### src/rtl/seg7_pattern_decoder_pkg.sv
// seg7_pattern_decoder_pkg
//   Shared definitions for the 7-segment read-back path.
//   - SEG_0..SEG_F, SEG_BLANK: segment patterns in gfedcba order.
//     Bit 0 is segment a and bit 6 is segment g.
//   - state_t: settle FSM states (ST_WAIT, ST_SETTLE).
//   - seg7_encode: forward hex-to-segment encoder. seg7_pattern_lut inverts it.
package seg7_pattern_decoder_pkg;

  localparam logic [6:0] SEG_0     = 7'h3F;
  localparam logic [6:0] SEG_1     = 7'h06;
  localparam logic [6:0] SEG_2     = 7'h5B;
  localparam logic [6:0] SEG_3     = 7'h4F;
  localparam logic [6:0] SEG_4     = 7'h66;
  localparam logic [6:0] SEG_5     = 7'h6D;
  localparam logic [6:0] SEG_6     = 7'h7D;
  localparam logic [6:0] SEG_7     = 7'h07;
  localparam logic [6:0] SEG_8     = 7'h7F;
  localparam logic [6:0] SEG_9     = 7'h6F;
  localparam logic [6:0] SEG_A     = 7'h77;
  localparam logic [6:0] SEG_B     = 7'h7C;
  localparam logic [6:0] SEG_C     = 7'h39;
  localparam logic [6:0] SEG_D     = 7'h5E;
  localparam logic [6:0] SEG_E     = 7'h79;
  localparam logic [6:0] SEG_F     = 7'h71;
  localparam logic [6:0] SEG_BLANK = 7'h00;

  typedef enum logic {
    ST_WAIT   = 1'b0,
    ST_SETTLE = 1'b1
  } state_t;

  function automatic logic [6:0] seg7_encode(input logic [3:0] code);
    logic [6:0] pat;
    case (code)
      4'h0:    pat = SEG_0;
      4'h1:    pat = SEG_1;
      4'h2:    pat = SEG_2;
      4'h3:    pat = SEG_3;
      4'h4:    pat = SEG_4;
      4'h5:    pat = SEG_5;
      4'h6:    pat = SEG_6;
      4'h7:    pat = SEG_7;
      4'h8:    pat = SEG_8;
      4'h9:    pat = SEG_9;
      4'hA:    pat = SEG_A;
      4'hB:    pat = SEG_B;
      4'hC:    pat = SEG_C;
      4'hD:    pat = SEG_D;
      4'hE:    pat = SEG_E;
      default: pat = SEG_F;
    endcase
    return pat;
  endfunction

endpackage

### src/rtl/seg7_pattern_lut.sv
// seg7_pattern_lut
//   Combinational inverse of seg7_encode. It maps a 7-bit segment pattern
//   back to its hex code.
//   Ports:
//     pattern_i [6:0] : segment pattern in gfedcba order
//     hit_o           : 1 when the pattern is one of the 16 hex glyphs
//     code_o    [3:0] : decoded hex value, 0 when hit_o is 0
module seg7_pattern_lut
  import seg7_pattern_decoder_pkg::*;
(
  input  logic [6:0] pattern_i,
  output logic       hit_o,
  output logic [3:0] code_o
);

  always_comb begin
    hit_o  = 1'b1;
    code_o = 4'h0;
    case (pattern_i)
      SEG_0:   code_o = 4'h0;
      SEG_1:   code_o = 4'h1;
      SEG_2:   code_o = 4'h2;
      SEG_3:   code_o = 4'h3;
      SEG_4:   code_o = 4'h4;
      SEG_5:   code_o = 4'h5;
      SEG_6:   code_o = 4'h6;
      SEG_7:   code_o = 4'h7;
      SEG_8:   code_o = 4'h8;
      SEG_9:   code_o = 4'h9;
      SEG_A:   code_o = 4'hA;
      SEG_B:   code_o = 4'hB;
      SEG_C:   code_o = 4'hC;
      SEG_D:   code_o = 4'hD;
      SEG_E:   code_o = 4'hE;
      SEG_F:   code_o = 4'hF;
      default: hit_o  = 1'b0;
    endcase
  end

endmodule

### src/rtl/seg7_pattern_decoder.sv
// seg7_pattern_decoder
//   Reads back a multiplexed two-digit 7-segment display. The bus is
//   synchronised first. A pattern is accepted only after it has been stable
//   for STABLE_CYCLES samples. The accepted pattern is then decoded to hex
//   and placed in the tens or ones nibble that digit_sel selects. Illegal
//   patterns are flagged and counted.
//   Ports:
//     C              : clock; all logic runs on the rising edge
//     CLR            : synchronous active-high reset; overrides CE
//     CE             : clock enable; when 0, all state holds and no pulses occur
//     seg_in   [7:0] : segment bus Dgfedcba, asynchronous to C
//     digit_sel      : 0 = ones digit on bus, 1 = tens digit
//     value    [3:0] : last decoded hex value
//     dp             : decimal point of last accepted pattern
//     valid          : one-cycle pulse when a legal glyph is accepted
//     err            : one-cycle pulse when an illegal, non-blank pattern is accepted
//     blank          : level; last accepted pattern had all segments off
//     bcd_value[7:0] : {tens, ones} assembled from accepted digits
//     err_count[7:0] : saturating count of err pulses
//     dbg_state      : 1 while the FSM is in ST_SETTLE
//   Handshake: valid and err are pulses with no ready. Each is high for
//   exactly one cycle per accepted pattern. They are never high together.
module seg7_pattern_decoder
  import seg7_pattern_decoder_pkg::*;
#(
  parameter int STABLE_CYCLES = 4,
  parameter int CNT_W         = 3
) (
  input  logic       C,
  input  logic       CLR,
  input  logic       CE,
  input  logic [7:0] seg_in,
  input  logic       digit_sel,
  output logic [3:0] value,
  output logic       dp,
  output logic       valid,
  output logic       err,
  output logic       blank,
  output logic [7:0] bcd_value,
  output logic [7:0] err_count,
  output logic       dbg_state
);

  localparam logic [CNT_W-1:0] CNT_LAST = CNT_W'(STABLE_CYCLES - 1);

  logic [8:0]       sync1_q, sync2_q;
  logic [8:0]       prev_q;
  logic [CNT_W-1:0] cnt_q;
  state_t           state_q;
  logic [3:0]       value_q;
  logic             dp_q, valid_q, err_q, blank_q;
  logic [7:0]       bcd_q, err_count_q;

  logic             lut_hit;
  logic [3:0]       lut_code;

  // The LUT always decodes the candidate pattern. Its result is used only
  // on the accept cycle.
  seg7_pattern_lut u_lut (
    .pattern_i (prev_q[6:0]),
    .hit_o     (lut_hit),
    .code_o    (lut_code)
  );

  always_ff @(posedge C) begin
    if (CLR) begin
      sync1_q     <= '0;
      sync2_q     <= '0;
      prev_q      <= '0;
      cnt_q       <= '0;
      state_q     <= ST_WAIT;
      value_q     <= 4'h0;
      dp_q        <= 1'b0;
      valid_q     <= 1'b0;
      err_q       <= 1'b0;
      blank_q     <= 1'b1;
      bcd_q       <= 8'h00;
      err_count_q <= 8'h00;
    end else if (CE) begin
      sync1_q <= {digit_sel, seg_in};
      sync2_q <= sync1_q;
      valid_q <= 1'b0;
      err_q   <= 1'b0;
      case (state_q)
        ST_WAIT: begin
          // prev_q still holds the last accepted pattern. An unchanged bus
          // is therefore never re-accepted.
          if (sync2_q != prev_q) begin
            prev_q  <= sync2_q;
            cnt_q   <= '0;
            state_q <= ST_SETTLE;
          end
        end
        ST_SETTLE: begin
          if (sync2_q != prev_q) begin
            // Glitch: restart settling on the new candidate.
            prev_q <= sync2_q;
            cnt_q  <= '0;
          end else if (cnt_q != CNT_LAST) begin
            cnt_q <= cnt_q + 1'b1;
          end else begin
            state_q <= ST_WAIT;
            dp_q    <= prev_q[7];
            if (lut_hit) begin
              value_q <= lut_code;
              valid_q <= 1'b1;
              blank_q <= 1'b0;
              if (prev_q[8]) bcd_q[7:4] <= lut_code;
              else           bcd_q[3:0] <= lut_code;
            end else if (prev_q[6:0] == SEG_BLANK) begin
              blank_q <= 1'b1;
            end else begin
              err_q   <= 1'b1;
              blank_q <= 1'b0;
              if (err_count_q != 8'hFF) err_count_q <= err_count_q + 8'd1;
            end
          end
        end
        default: state_q <= ST_WAIT;
      endcase
    end else begin
      // Frozen: the pulses must not stretch across stalled cycles.
      valid_q <= 1'b0;
      err_q   <= 1'b0;
    end
  end

  assign value     = value_q;
  assign dp        = dp_q;
  assign valid     = valid_q;
  assign err       = err_q;
  assign blank     = blank_q;
  assign bcd_value = bcd_q;
  assign err_count = err_count_q;
  assign dbg_state = (state_q == ST_SETTLE);

endmodule

### config.mk
export PLATFORM = asap7
export DESIGN_NAME = seg7_pattern_decoder
export DESIGN_NICKNAME = d
export VERILOG_FILES = /design/src/rtl/seg7_pattern_decoder_pkg.sv /design/src/rtl/seg7_pattern_lut.sv /design/src/rtl/seg7_pattern_decoder.sv
export SDC_FILE = /design/constraint.sdc
export NUM_CORES = 1
export LEC_CHECK = 0
export BUFFER_PORTS_ARGS = -buffer_cell BUFx2_ASAP7_75t_R
export CORE_UTILIZATION = 45
export CORNER = BC
export DETAILED_ROUTE_END_ITERATION = 8
export GPL_TIMING_DRIVEN = 0
export PLACE_DENSITY = 0.66
export SYNTH_ARGS = -nofsm -noshare
export SYNTH_HDL_FRONTEND = slang
export SYNTH_SLANG_ARGS = --single-unit
export TNS_END_PERCENT = 50
### constraint.sdc
# times in ps, capacitances in fF
create_clock -name C -period 235 [get_ports C]
set_input_delay 47 -clock C [delete_from_list [all_inputs] [get_ports C]]
set_output_delay 47 -clock C [all_outputs]
set_load 2 [all_outputs]
# Word level (Yosys, flattened, before mapping)
# Cells that the tools add are included.
[word_totals]
wordCells = 69
ff_bits = 55
inputBits = 12
out_inout_bits = 25
[op_classes]
n_reduce_logical = 11
n_eq_ne = 21
n_mux = 15
n_addsub = 2
n_bitwise = 7
[ops]
columns = ["op", "n"]
rows = [
  ["7-bit equality test (second input constant)", 12],
  ["4-bit one-hot mux with 15 select lines", 1],
  ["16-bit OR reduction", 1],
  ["7-bit by 3-bit equality test with 1-bit output (second input constant)", 2],
  ["7-bit by 6-bit equality test with 1-bit output (second input constant)", 2],
  ["6-bit AND reduction", 2],
  ["3-bit 2-to-1 mux", 3],
  ["9-bit 2-to-1 mux", 1],
  ["9-bit inequality test", 1],
  ["8-bit by 1-bit adder with 8-bit output (second input constant)", 1],
  ["1-bit 2-to-1 mux", 8],
  ["8-bit inequality test (second input constant)", 1],
  ["7-bit logical NOT", 1],
  ["1-bit NOT", 7],
  ["7-bit AND reduction", 1],
  ["3-bit one-hot mux with 2 select lines", 1],
  ["6-bit OR reduction", 1],
  ["5-bit AND reduction", 1],
  ["5-bit OR reduction", 1],
  ["4-bit AND reduction", 1],
  ["3-bit by 1-bit adder with 3-bit output (second input constant)", 1],
  ["3-bit by 1-bit inequality test with 1-bit output (second input constant)", 1],
  ["3-bit by 2-bit inequality test with 1-bit output (second input constant)", 1],
  ["3-bit AND reduction", 1],
  ["other kinds (3)", 3],
]

# Depth between registers and ports, before layout
# Gate-level depths: netlist of the first run.
[depth]
depth_word = 5
mapped_depth = 9
depth_no_buf = 6

# Cells and area by module
# Synthesis of the first run repeated with hierarchy kept, for this count alone.
[hier_totals]
hier_cells = 332
hier_area_um2 = 43.273
[by_module_without_submodules]
columns = ["mod", "n_inst", "area_per_inst_um2", "seq_area_each_um2", "cells_each"]
rows = [
  ["seg7_pattern_decoder", 1, 37.864, 16.038, 279],
  ["seg7_pattern_lut", 1, 5.409, 0.000, 53],
]

# Worst setup path before layout of the first run
# OpenSTA, ideal clock, no wires.
[synth_timing]
path_type = "input port to flip-flop"
from = "input CE"
to = "register err_count_q[5] (netlist: err_count[5])"
cell_stages = 6
path_buffers = 1
arrival_time_ps = 202.1
path_slack_ps = 17.7
t_required_ps = 219.8
setup_ps = 15.2
cell_sequence = "BUFx2 AND4x1 AND4x1 AND5x1 AO21x1 AND3x2"
[synth_between]
elab_chain_len = 1
[synth_lines]
columns = ["element", "line_no", "source"]
rows = [
  ["start: declaration", "seg7_pattern_decoder.sv:31", "input logic CE,"],
  ["7-bit AND reduction (no line)", "-", ""],
  ["end signal: assignment", "seg7_pattern_decoder.sv:115", "if (err_count_q != 8'hFF) err_count_q <= err_count_q + 8'd1;"],
  ["end: declaration", "seg7_pattern_decoder.sv:52", "logic [7:0] bcd_q, err_count_q;"],
]
# Every way passes these cells.
# A chain may end at the register's enable or synchronous reset.

# Worst setup path in the final report of the first run
[layout_timing]
from = "register prev_q[1]"
to = "register err_count_q[4] (netlist: err_count[4])"
[layout_between]
elab_chain_len = 5
word_cells_on_any_way = 24
cone_classes = "17 x eq/ne; 1 x mux; 3 x bitwise; 3 x reduce/logical"
[layout_lines]
columns = ["element", "line_no", "source"]
rows = [
  ["start: declaration", "seg7_pattern_decoder.sv:47", "logic [8:0] prev_q;"],
  ["start signal: assignment", "seg7_pattern_decoder.sv:89", "prev_q <= sync2_q;"],
  ["start signal: assignment", "seg7_pattern_decoder.sv:97", "prev_q <= sync2_q;"],
  ["7-bit by 6-bit equality test with 1-bit output, or another cell as far along", "seg7_pattern_lut.sv:19", "case (pattern_i)"],
  ["16-bit OR reduction (no line)", "-", ""],
  ["1-bit 2-to-1 mux", "seg7_pattern_lut.sv:19", ""],
  ["1-bit NOT (no line)", "-", ""],
  ["7-bit AND reduction (no line) *", "-", ""],
]
# Every way passes the cells marked *; elsewhere a longest branch is shown, timed or not.

==> results of run 1 <==
layout by cell type (no fill, tap or decap), types with 4 or more instances in the layout:
master | Yosys | routed
AND3x2 | 4 | 4
AND2x2 | 10 | 10
OA21x2 | 7 | 7
AOI221x1 | 5 | 5
DFFHQNx1 | 55 | 54
AND4x2 | 7 | 7
AO21x2 | 7 | 7
AND4x1 | 9 | 9
BUFx2 | 11 | 50
BUFx6f | 8 | 8
BUFx3 | 2 | 4
AND5x1 | 4 | 4
NOR2x1 | 11 | 11
XOR2x2 | 4 | 4
INVx1 | 49 | 49
AO21x1 | 15 | 15
NAND2x1 | 37 | 37
AO221x1 | 4 | 4
AND3x1 | 13 | 13
OR3x1 | 8 | 8
AOI21x1 | 4 | 4
OA211x2 | 40 | 40
worst max-delay path: cells and delay by family (launching register included):
kind | cells | cell delay [ps]
flops | 1 | 52
compound gates | 2 | 29
buf+inv | 2 | 41
simple gates | 4 | 92
cell type report:
cell class	instances	area [um^2]
buffer	22	2.406
multi-input combinational	218	24.41
inverter	51	2.289
clock buffer	6	0.8019
clock inverter	1	0.07290
timing repair buffer	36	2.654
fill	509	45.80
sequential	55	16.05
tap	72	2.100
metrics by stage:
stage / worst slack (ps) / area, um^2
floorplan: 17.69 / 45.14
global placement: 4.281 / 49.72
detailed placement: 4.317 / 49.72
CTS: 3.264 / 50.59
global route: 2.796 / 50.78
finish: 8.683 / 50.78
Yosys cell counts (5+ instances only):
cell	count
BUFx2	11
AND4x2	7
AOI221x1	5
AO21x2	7
OA211x2	40
INVx1	49
AND3x1	13
AND2x2	10
OR3x1	8
NOR2x1	11
OA21x2	7
NAND2x1	37
AO21x1	15
DFFHQNx1	55
AND4x1	9
BUFx6f	8
registers in the layout (all words and copies together) (netlist names):
register / flops
err: 1
value: 4
dbg_state: 1
cnt_q: 3
prev_q: 9
blank: 1
valid: 1
err_count: 8
dp: 1
bcd_value: 8
sync1_q: 9
sync2_q: 9
worst paths after layout:
check | startpoint | endpoint | depth (start not counted)
max | prev_q[1]$_SDFFE_PP0P_ | err_count[4]$_SDFFE_PP0P_ | 8
min reg2reg | cnt_q[2]$_SDFFE_PP0P_ | cnt_q[2]$_SDFFE_PP0P_ | 2
max reg2reg | prev_q[1]$_SDFFE_PP0P_ | err_count[4]$_SDFFE_PP0P_ | 8
min | CLR | dbg_state$_SDFFE_PP0P_ | 2
power breakdown:
part	switching, mW	leakage (nW)	total (mW)	internal (mW)
clock	0.119	0.723	0.208	0.0890
combinational	0.0719	23.8	0.135	0.0634
sequential	0.0113	8.96	0.377	0.366
timing repair:
action | in CTS | in global routing
resized for setup | 0 | 1
endpoints found under the hold margin | 0 | 0
setup buffers | 0 | 2
hold buffers | 0 | 0
setup endpoints to repair | 0 | 7
kinds of logic (layout without fill, tap and decap cells):
kind of cell | after synthesis | after routing | share of synthesized area, %
simple gates | 120 | 120 | 27.26
compound gates | 91 | 91 | 24.32
buf+inv | 73 | 116 | 10.40
flops | 55 | 55 | 35.53
xor+xnor | 7 | 7 | 2.487
layer usage:
layer  up-vias  global-route usage (%)
M1        1299                       -
M2        1715                   16.27
M3         177                   13.99
M4          17                   1.982
M5           0                   1.487
M6           0                       0
M7           -                       0
==> metrics.cfg, run 1 <==
[run_status]
status = finished clean

[global_routing]
grt_max_degree = 17
globalRouteTotalUtil_pct = 6.941
gr-total-overflow = 0
grt_pass1_vias = 2867
grt_pass1_wl_um = 1336

[sta]
report.final.slew_viol_count = 0
worst_pin_slew_ps = 60.76
rsz0062_at_grt = no
hold_slack_ps = 16.12
setup-tns-final_ps = 0
skew_ps = 5.014
slew_headroom_pct = 81.01
fmax_ghz = 4.419
hold_viol_final = 0
finalSetupViolCount = 0
period_share_pct = 96.30
fin_crit_ps = 226.3

[detailed_routing]
drt_iter0_markers = 54
wl_m2_um = 337
dr.pass1.iters = 4
m4_length_um = 63
vias = 3208
routed.top_layer = M5
route.detailed.drc = 0
wl_m3_um = 418
wl_um = 834
via_per_inst = 6.959
wl_per_cell_um = 1.809
ant_nets = 0

[yosys]
synthFlopType = DFFHQNx1
yosysTopAreaCell = DFFHQNx1
ys_ff_latch = 55
yosysTopAreaCellShare_pct = 35.53
synth-async-reset-ratio_pct = 0
yosysSeqAreaShare_pct = 35.53
syn_area_um2 = 45.14
yosysUniqueCellTypes = 44
synth_cells = 346
synthTopCellsByArea = DFFHQNx1 36%, OA211x2 10%, NAND2x1 7.2%
yosysWarningCount = 1
avgSynthCellArea_um2 = 0.1305
synth.net_count = 358

[die]
die_height_um = 12.02
core_area_um2 = 96.58
start_util_pct = 46.74
fp.dieW_um = 12.02
rows = 36
io_pins = 37
dieArea_um2 = 144.4

[pwr]
ir_drop_mv = 4.405
p_total_mw = 0.7201
powerDensity_nw_per_um2 = 14180
power_leakage_nw = 33.50

[critical_path]
path_cells = BUFx6f, NOR2x1, AND3x1, AOI221x1, AND4x2, BUFx6f, AO21x1, AND3x2
max_stage_delay_ps = 52
crit_top_cell = BUFx6f
cpMaxStageDelayCell = DFFHQNx1
worstSetupPathType = reg -> reg
cp.arrival_ps = 262
critPathMaxFanout = 10
cp_data_required_time_ps = 270
end_kind = flip-flop
r2r_slack_ps = 9
start_kind = flip-flop

[clock_tree]
cts.clk_slew.worst_paths_ps = 37
cts_buffer_depth = 2
tritoncts = built
clk_latency_ps = 45
clock-sinks = 55
cts_buffers = 5
clockRootBuffer = BUFx2
htree_levels = 2

[layout]
layout.nets = 401
drive_gt1_share_pct = 42.42
final_core_util_pct = 52.58
area_growth_pct = 12.50
layoutNonFillerInstCount = 461
diodes = 0

[placed_design]
dp_hpwl_um = 637.5
gp_congestion = 0.5746
place_inst = 452
place.port_buffers = 34

[job]
max_cap_violations = 0

[hold_path]
hold_path_class = in -> reg

Note: power is estimated with default switching activity, not from simulation.
==> inputs of run 2 (changes only) <==
- CTS_BUF_LIST: not set -> BUFx4_ASAP7_75t_R
==> run 2 against run 1 <==
  * Count of clock-buffer cells in the layout decreased by 1
  * Critical path depth unchanged
  * Non-clock buffer count decreased by 2
  * Cell area decreased by 0.75%
  * Die area unchanged
  * Clock power decreased by 15%
  * Wire length decreased by 0.48%
  * Final cell count decreased by 0.43%
  * Maximum frequency decreased by 0.62%
  * Largest power group unchanged
==> metrics.cfg, run 2 (synthesized netlist as in run 1, its figures left out) <==
[run_status]
status = finished clean  ; unchanged

[global_routing]
grt_pass1_vias = 2843  ; was 2867
grt_pass1_wl_um = 1326  ; was 1336 um
gr-total-overflow = 0  ; unchanged
globalRouteTotalUtil_pct = 6.894  ; was 6.941%
grt_max_degree = 17  ; unchanged

[placed_design]
dp_hpwl_um = 637.5  ; unchanged
place_area_um2 = 49.72  ; unchanged
gp_congestion = 0.5746  ; unchanged
place_inst = 452  ; unchanged
place.port_buffers = 34  ; unchanged
pre_cts_ws_ps = 4.317  ; unchanged

[sta]
fin_crit_ps = 227.7  ; was 226.3 ps
hold_viol_final = 0  ; unchanged
finalSetupViolCount = 0  ; unchanged
worst_pin_slew_ps = 61.13  ; was 60.76 ps
slew_headroom_pct = 80.90  ; was 81.01%
period_share_pct = 96.91  ; was 96.30%
fmax_ghz = 4.391  ; was 4.419 GHz
report.final.slew_viol_count = 0  ; unchanged
finalWorstSetupSlack_ps = 7.271  ; was 8.683 ps
setup-tns-final_ps = 0  ; unchanged
skew_ps = 4.274  ; was 5.014 ps
rsz0062_at_grt = no  ; unchanged
hold_slack_ps = 16.00  ; was 16.12 ps

[layout]
fill_cells = 511  ; was 509
area_growth_pct = 11.66  ; was 12.50%
reg_top3 = prev_q (9), sync1_q (9), sync2_q (9)  ; unchanged
layoutNonFillerInstCount = 459  ; was 461
drive_gt1_share_pct = 42.12  ; was 42.42%
finish.instance_area_um2 = 50.40  ; was 50.78 um^2
multi_input_area_um2 = 24.41  ; unchanged
register_area_um2 = 16.05  ; unchanged
layout.nets = 399  ; was 401
diodes = 0  ; unchanged
final_cell_mix = 54 x DFFHQNx1, 49 x INVx1, 45 x BUFx2  ; was 54 x DFFHQNx1, 50 x BUFx2, 49 x INVx1
layout_commonest_cell = DFFHQNx1  ; unchanged

[critical_path]
r2r_cells = 8  ; unchanged
end_kind = flip-flop  ; unchanged
critPathMaxFanout = 10  ; unchanged
worstSetupPathType = reg -> reg  ; unchanged
crit_buf_inv = 2  ; unchanged
r2r_end = err_count[3]$_SDFFE_PP0P_  ; was err_count[4]$_SDFFE_PP0P_
r2r_slack_ps = 7  ; was 9 ps
cp.arrival_ps = 265  ; was 262 ps
cpMaxStageDelayCell = DFFHQNx1  ; unchanged
critPathTopFamily = simple AND/OR/NAND/NOR gates  ; unchanged
max_stage_delay_ps = 49  ; was 52 ps
start_kind = flip-flop  ; unchanged
cp_data_required_time_ps = 272  ; was 270 ps
path_cells = BUFx6f, NOR2x1, AND3x1, AOI221x1, AND4x2, BUFx6f, AO21x1, AND3x2  ; unchanged
regToRegStartpoint = prev_q[1]$_SDFFE_PP0P_  ; unchanged
crit_top_cell = BUFx6f  ; unchanged

[hold_path]
min_to = dbg_state$_SDFFE_PP0P_  ; unchanged
hold_depth = 2  ; unchanged
hold_start = CLR  ; unchanged
hold_path_class = in -> reg  ; unchanged

[die]
start_util_pct = 46.74  ; unchanged
die_height_um = 12.02  ; unchanged
fp.dieW_um = 12.02  ; unchanged
rows = 36  ; unchanged
io_pins = 37  ; unchanged
dieArea_um2 = 144.4  ; unchanged
core_area_um2 = 96.58  ; unchanged

[pwr]
comb_power_share_pct = 19.7  ; was 18.8%
powerDensity_nw_per_um2 = 13630  ; was 14180 nW/um^2
p_seq_share_pct = 54.8  ; was 52.4%
power_leakage_nw = 32.97  ; was 33.50 nW
ir_drop_mv = 4.122  ; was 4.405 mV
power_switching_mw = 0.2019  ; was 0.2018 mW
p_sw_share_pct = 29.40  ; was 28.02%
p_int_mw = 0.4849  ; was 0.5182 mW
p_clk_share_pct = 25.6  ; was 28.8%

[detailed_routing]
vias = 3185  ; was 3208
wl_per_cell_um = 1.808  ; was 1.809 um
via_per_inst = 6.939  ; was 6.959
route.detailed.drc = 0  ; unchanged
wl_um = 830  ; was 834 um
dr.pass1.iters = 4  ; unchanged
ant_nets = 0  ; unchanged
drt_iter0_markers = 76  ; was 54

[clock_tree]
cts_buffer_depth = 2  ; unchanged
tritoncts = built  ; unchanged
cts.clk_slew.worst_paths_ps = 23  ; was 37 ps
cts_buffers = 5  ; unchanged
clk_latency_ps = 46  ; was 45 ps
htree_levels = 2  ; unchanged
holdBufCountCts = 0  ; unchanged
clockRootBuffer = BUFx4  ; was BUFx2
clock-sinks = 55  ; unchanged

[job]
max_cap_violations = 0  ; unchanged

[run 2: cell count changes in the layout (fill, tap and decap cells not counted), sizes merged]
cell  delta
INV      +1
BUF      -3
[run 2: final cells by class]
cell class	instances	area share, %
inverters	51	4.542
flip-flops and latches	55	31.85
clock inverters	2	0.3182
plain buffers	22	4.773
clock buffers	5	1.012
repair buffers	34	4.918
well taps	72	4.165
multi-input cells	218	48.42
[run 2: through the flow]
step,utilization [%],power [mW]
floorplan,-,0.5084
global placement,51.48,0.5239
detailed placement,51.48,0.5247
CTS,52.17,0.6884
global route,52.19,0.7035
finish,52.19,0.6869
[run 2: layer usage]
layer	wire, um	global-route usage [%]	vias to the layer above
M7	0	0	-
M6	0	0	0
M5	15	1.487	0
M4	58	1.955	18
M3	411	13.86	153
M2	344	16.20	1718
M1	-	-	1296
[run 2: worst max path at each step]
| stage | cells after the start | slack (ps) | from | endpoint |
|---|---|---|---|---|
| 6_report | 8 | 7 | prev_q[1]$_SDFFE_PP0P_ | err_count[3]$_SDFFE_PP0P_ |
| 5_1_grt | 8 | 2 | prev_q[1]$_SDFFE_PP0P_ | err_count[4]$_SDFFE_PP0P_ |
| 4_1_cts | 8 | 7 | prev_q[5]$_SDFFE_PP0P_ | err_count[5]$_SDFFE_PP0P_ |
| 3_5_place_dp | 8 | 4 | prev_q[5]$_SDFFE_PP0P_ | err_count[5]$_SDFFE_PP0P_ |
| 3_3_place_gp | 8 | 4 | prev_q[5]$_SDFFE_PP0P_ | err_count[5]$_SDFFE_PP0P_ |
| 2_1_floorplan | 6 | 18 | CE | err_count[5]$_SDFFE_PP0P_ |
[run 2: power by group through the flow]
stage | Clock, mW | Sequential (mW) | Combinational, mW
6_report | 0.176 | 0.376 | 0.135
5_1_grt | 0.186 | 0.377 | 0.140
4_1_cts | 0.177 | 0.376 | 0.135
3_5_place_dp | 0 | 0.390 | 0.135
3_3_place_gp | 0 | 0.390 | 0.134
2_1_floorplan | 0 | 0.389 | 0.119
[run 2: timing repair]
item,CTS,global route
resized for setup,0,1
endpoints found under the setup margin,0,3
setup buffers,0,0
==> inputs of run 3 (changes only) <==
- CORE_UTILIZATION: 45 -> 50
- PLACE_DENSITY: 0.66 -> 0.71
==> run 3 against run 2 <==
  * Clock power rose by 3%
  * Largest power group unchanged
  * Final cell count shrank 0.65%
  * Sequential power about the same
  * Critical path depth unchanged
  * Combinational power about the same
  * Die area fell by 8.4%
  * Hold slack improved by 2.4 ps
  * Total power is 0.81% higher
  * Non-clock buffer count unchanged
  * Via count rose by 1.3%
  * Setup slack worse by 0.91 ps
==> metrics.cfg, run 3 (synthesized netlist as in run 1, its figures left out) <==
[layout]
layout_commonest_cell = DFFHQNx1  ; unchanged
layout.nets = 399  ; unchanged
final_cell_mix = 54 x DFFHQNx1, 49 x INVx1, 45 x BUFx2  ; unchanged
diodes = 0  ; unchanged
fill_cells = 441  ; was 511
final_core_util_pct = 58.07  ; was 52.19%
drive_gt1_share_pct = 42.27  ; was 42.12%
reg_top3 = prev_q (9), sync1_q (9), sync2_q (9)  ; unchanged
area_growth_pct = 11.59  ; was 11.66%
finish.instance_area_um2 = 50.37  ; was 50.40 um^2

[clock_tree]
htree_levels = 2  ; unchanged
clockRootBuffer = BUFx4  ; unchanged
clock-sinks = 55  ; unchanged
holdBufCountCts = 0  ; unchanged
tritoncts = built  ; unchanged
cts.clk_slew.worst_paths_ps = 26  ; was 23 ps
cts_buffers = 5  ; unchanged
cts_setup_buffers = 0  ; unchanged
cts-resized-gates = 0  ; unchanged
clk_latency_ps = 46  ; about the same
cts_buffer_depth = 2  ; unchanged

[die]
start_util_pct = 52.03  ; was 46.74%
dieArea_um2 = 132.3  ; was 144.4 um^2
die_height_um = 11.50  ; was 12.02 um
core_area_um2 = 86.75  ; was 96.58 um^2
rows = 34  ; was 36
fp.dieW_um = 11.50  ; was 12.02 um
io_pins = 37  ; unchanged

[pwr]
power_leakage_nw = 33.03  ; was 32.97 nW
powerDensity_nw_per_um2 = 13750  ; was 13630 nW/um^2
ir_drop_mv = 3.476  ; was 4.122 mV

[global_routing]
gr-total-overflow = 0  ; unchanged
grt_max_degree = 17  ; unchanged
busiest_layer = M2  ; unchanged
use_m4_pct = 2.301  ; was 1.955%
globalRouteTotalUtil_pct = 7.495  ; was 6.894%
gr-usage-m3_pct = 15.52  ; was 13.86%
grt_pass1_vias = 2883  ; was 2843
grt_pass1_wl_um = 1314  ; was 1326 um
grt_use_m2_pct = 16.76  ; was 16.20%

[placed_design]
dp_hpwl_um = 633.8  ; was 637.5 um
place.port_buffers = 34  ; unchanged
place_area_um2 = 49.60  ; was 49.72 um^2
gp_congestion = 0.5874  ; was 0.5746

[sta]
skew_ps = 4.586  ; was 4.274 ps
slew_headroom_pct = 80.45  ; was 80.90%
report.final.slew_viol_count = 0  ; unchanged
rsz0062_at_grt = no  ; unchanged
hold_slack_ps = 18.36  ; was 16.00 ps
fin_crit_ps = 228.6  ; was 227.7 ps
fmax_ghz = 4.374  ; was 4.391 GHz
worst_pin_slew_ps = 62.56  ; was 61.13 ps
finalSetupViolCount = 0  ; unchanged
hold_viol_final = 0  ; unchanged
setup-tns-final_ps = 0  ; unchanged
period_share_pct = 97.29  ; was 96.91%

[detailed_routing]
route.detailed.drc = 0  ; unchanged
drt_iter0_markers = 59  ; was 76
wl_um = 822  ; was 830 um
vias = 3225  ; was 3185
ant_nets = 0  ; unchanged
wl_per_cell_um = 1.803  ; was 1.808 um
dr.pass1.iters = 4  ; unchanged
via_per_inst = 7.072  ; was 6.939

[hold_path]
hold_depth = 2  ; unchanged
hold_path_class = in -> reg  ; unchanged
min_to = dbg_state$_SDFFE_PP0P_  ; unchanged
hold_start = CLR  ; unchanged

[critical_path]
r2r_slack_ps = 6  ; was 7 ps
r2r_cells = 8  ; unchanged
crit_start = prev_q[1]$_SDFFE_PP0P_  ; unchanged
r2r_end = err_count[4]$_SDFFE_PP0P_  ; was err_count[3]$_SDFFE_PP0P_
worstSetupPathType = reg -> reg  ; unchanged
critPathMaxFanout = 10  ; unchanged
cp_data_required_time_ps = 272  ; about the same
cp.arrival_ps = 266  ; was 265 ps
start_kind = flip-flop  ; unchanged
regToRegStartpoint = prev_q[1]$_SDFFE_PP0P_  ; unchanged
end_kind = flip-flop  ; unchanged

[job]
max_cap_violations = 0  ; unchanged

[run_status]
status = finished clean  ; unchanged

## run 3: cell types whose count changed in the layout (fill, tap and decap cells not counted), sizes merged
cell	change
BUF	+1
## run 3: area by class of cell
cell class	instances	area, um^2	share of cell area [%]
multi-input cells	218	24.41	48.45
flip-flops and latches	55	16.05	31.87
repair buffers	34	2.479	4.920
plain buffers	22	2.406	4.776
inverters	51	2.289	4.544
well taps	68	1.983	3.936
clock buffers	6	0.6124	1.216
clock inverters	2	0.1458	0.2894
## run 3: metrics by stage
stage          power (mW)  cells  setup WS, ps
2_1_floorplan      0.5084    346         17.69
3_3_place_gp       0.5235    448         3.947
3_5_place_dp       0.5246    448         3.577
4_1_cts            0.6940    456         6.442
5_1_grt            0.7115    456        0.2079
6_report           0.6925    456         6.358
## run 3: where the power goes
part / leakage, nW / total, mW / internal, mW / switching [mW]
Clock: 0.554 / 0.181 / 0.0659 / 0.115
Sequential: 8.96 / 0.376 / 0.365 / 0.0113
Combinational: 23.5 / 0.135 / 0.0630 / 0.0723
Total: 33.0 / 0.692 / 0.494 / 0.199
## run 3: worst max path at each step
stage / to / slack, ps / cells past startpoint
after floorplan: err_count[5]$_SDFFE_PP0P_ / 18 / 6
after global placement: err_count[7]$_SDFFE_PP0P_ / 4 / 8
after detailed placement: err_count[7]$_SDFFE_PP0P_ / 4 / 8
after CTS: err_count[4]$_SDFFE_PP0P_ / 6 / 8
after global routing: err_count[4]$_SDFFE_PP0P_ / 0.2 / 8
final: err_count[4]$_SDFFE_PP0P_ / 6 / 8
## run 3: layer usage
metal	wire length, um	part of all wire, %
M7	0	0
M6	0	0
M5	18	2.2
M4	74	9.0
M3	410	50
M2	319	39
## run 3: critical path, stage by stage, from the launching register on
cell      delay (ps)
DFFHQNx1          50
BUFx6f            20
NOR2x1            13
AND3x1            24
AOI221x1          14
AND4x2            38
BUFx6f            22
AO21x1            14
AND3x2            20
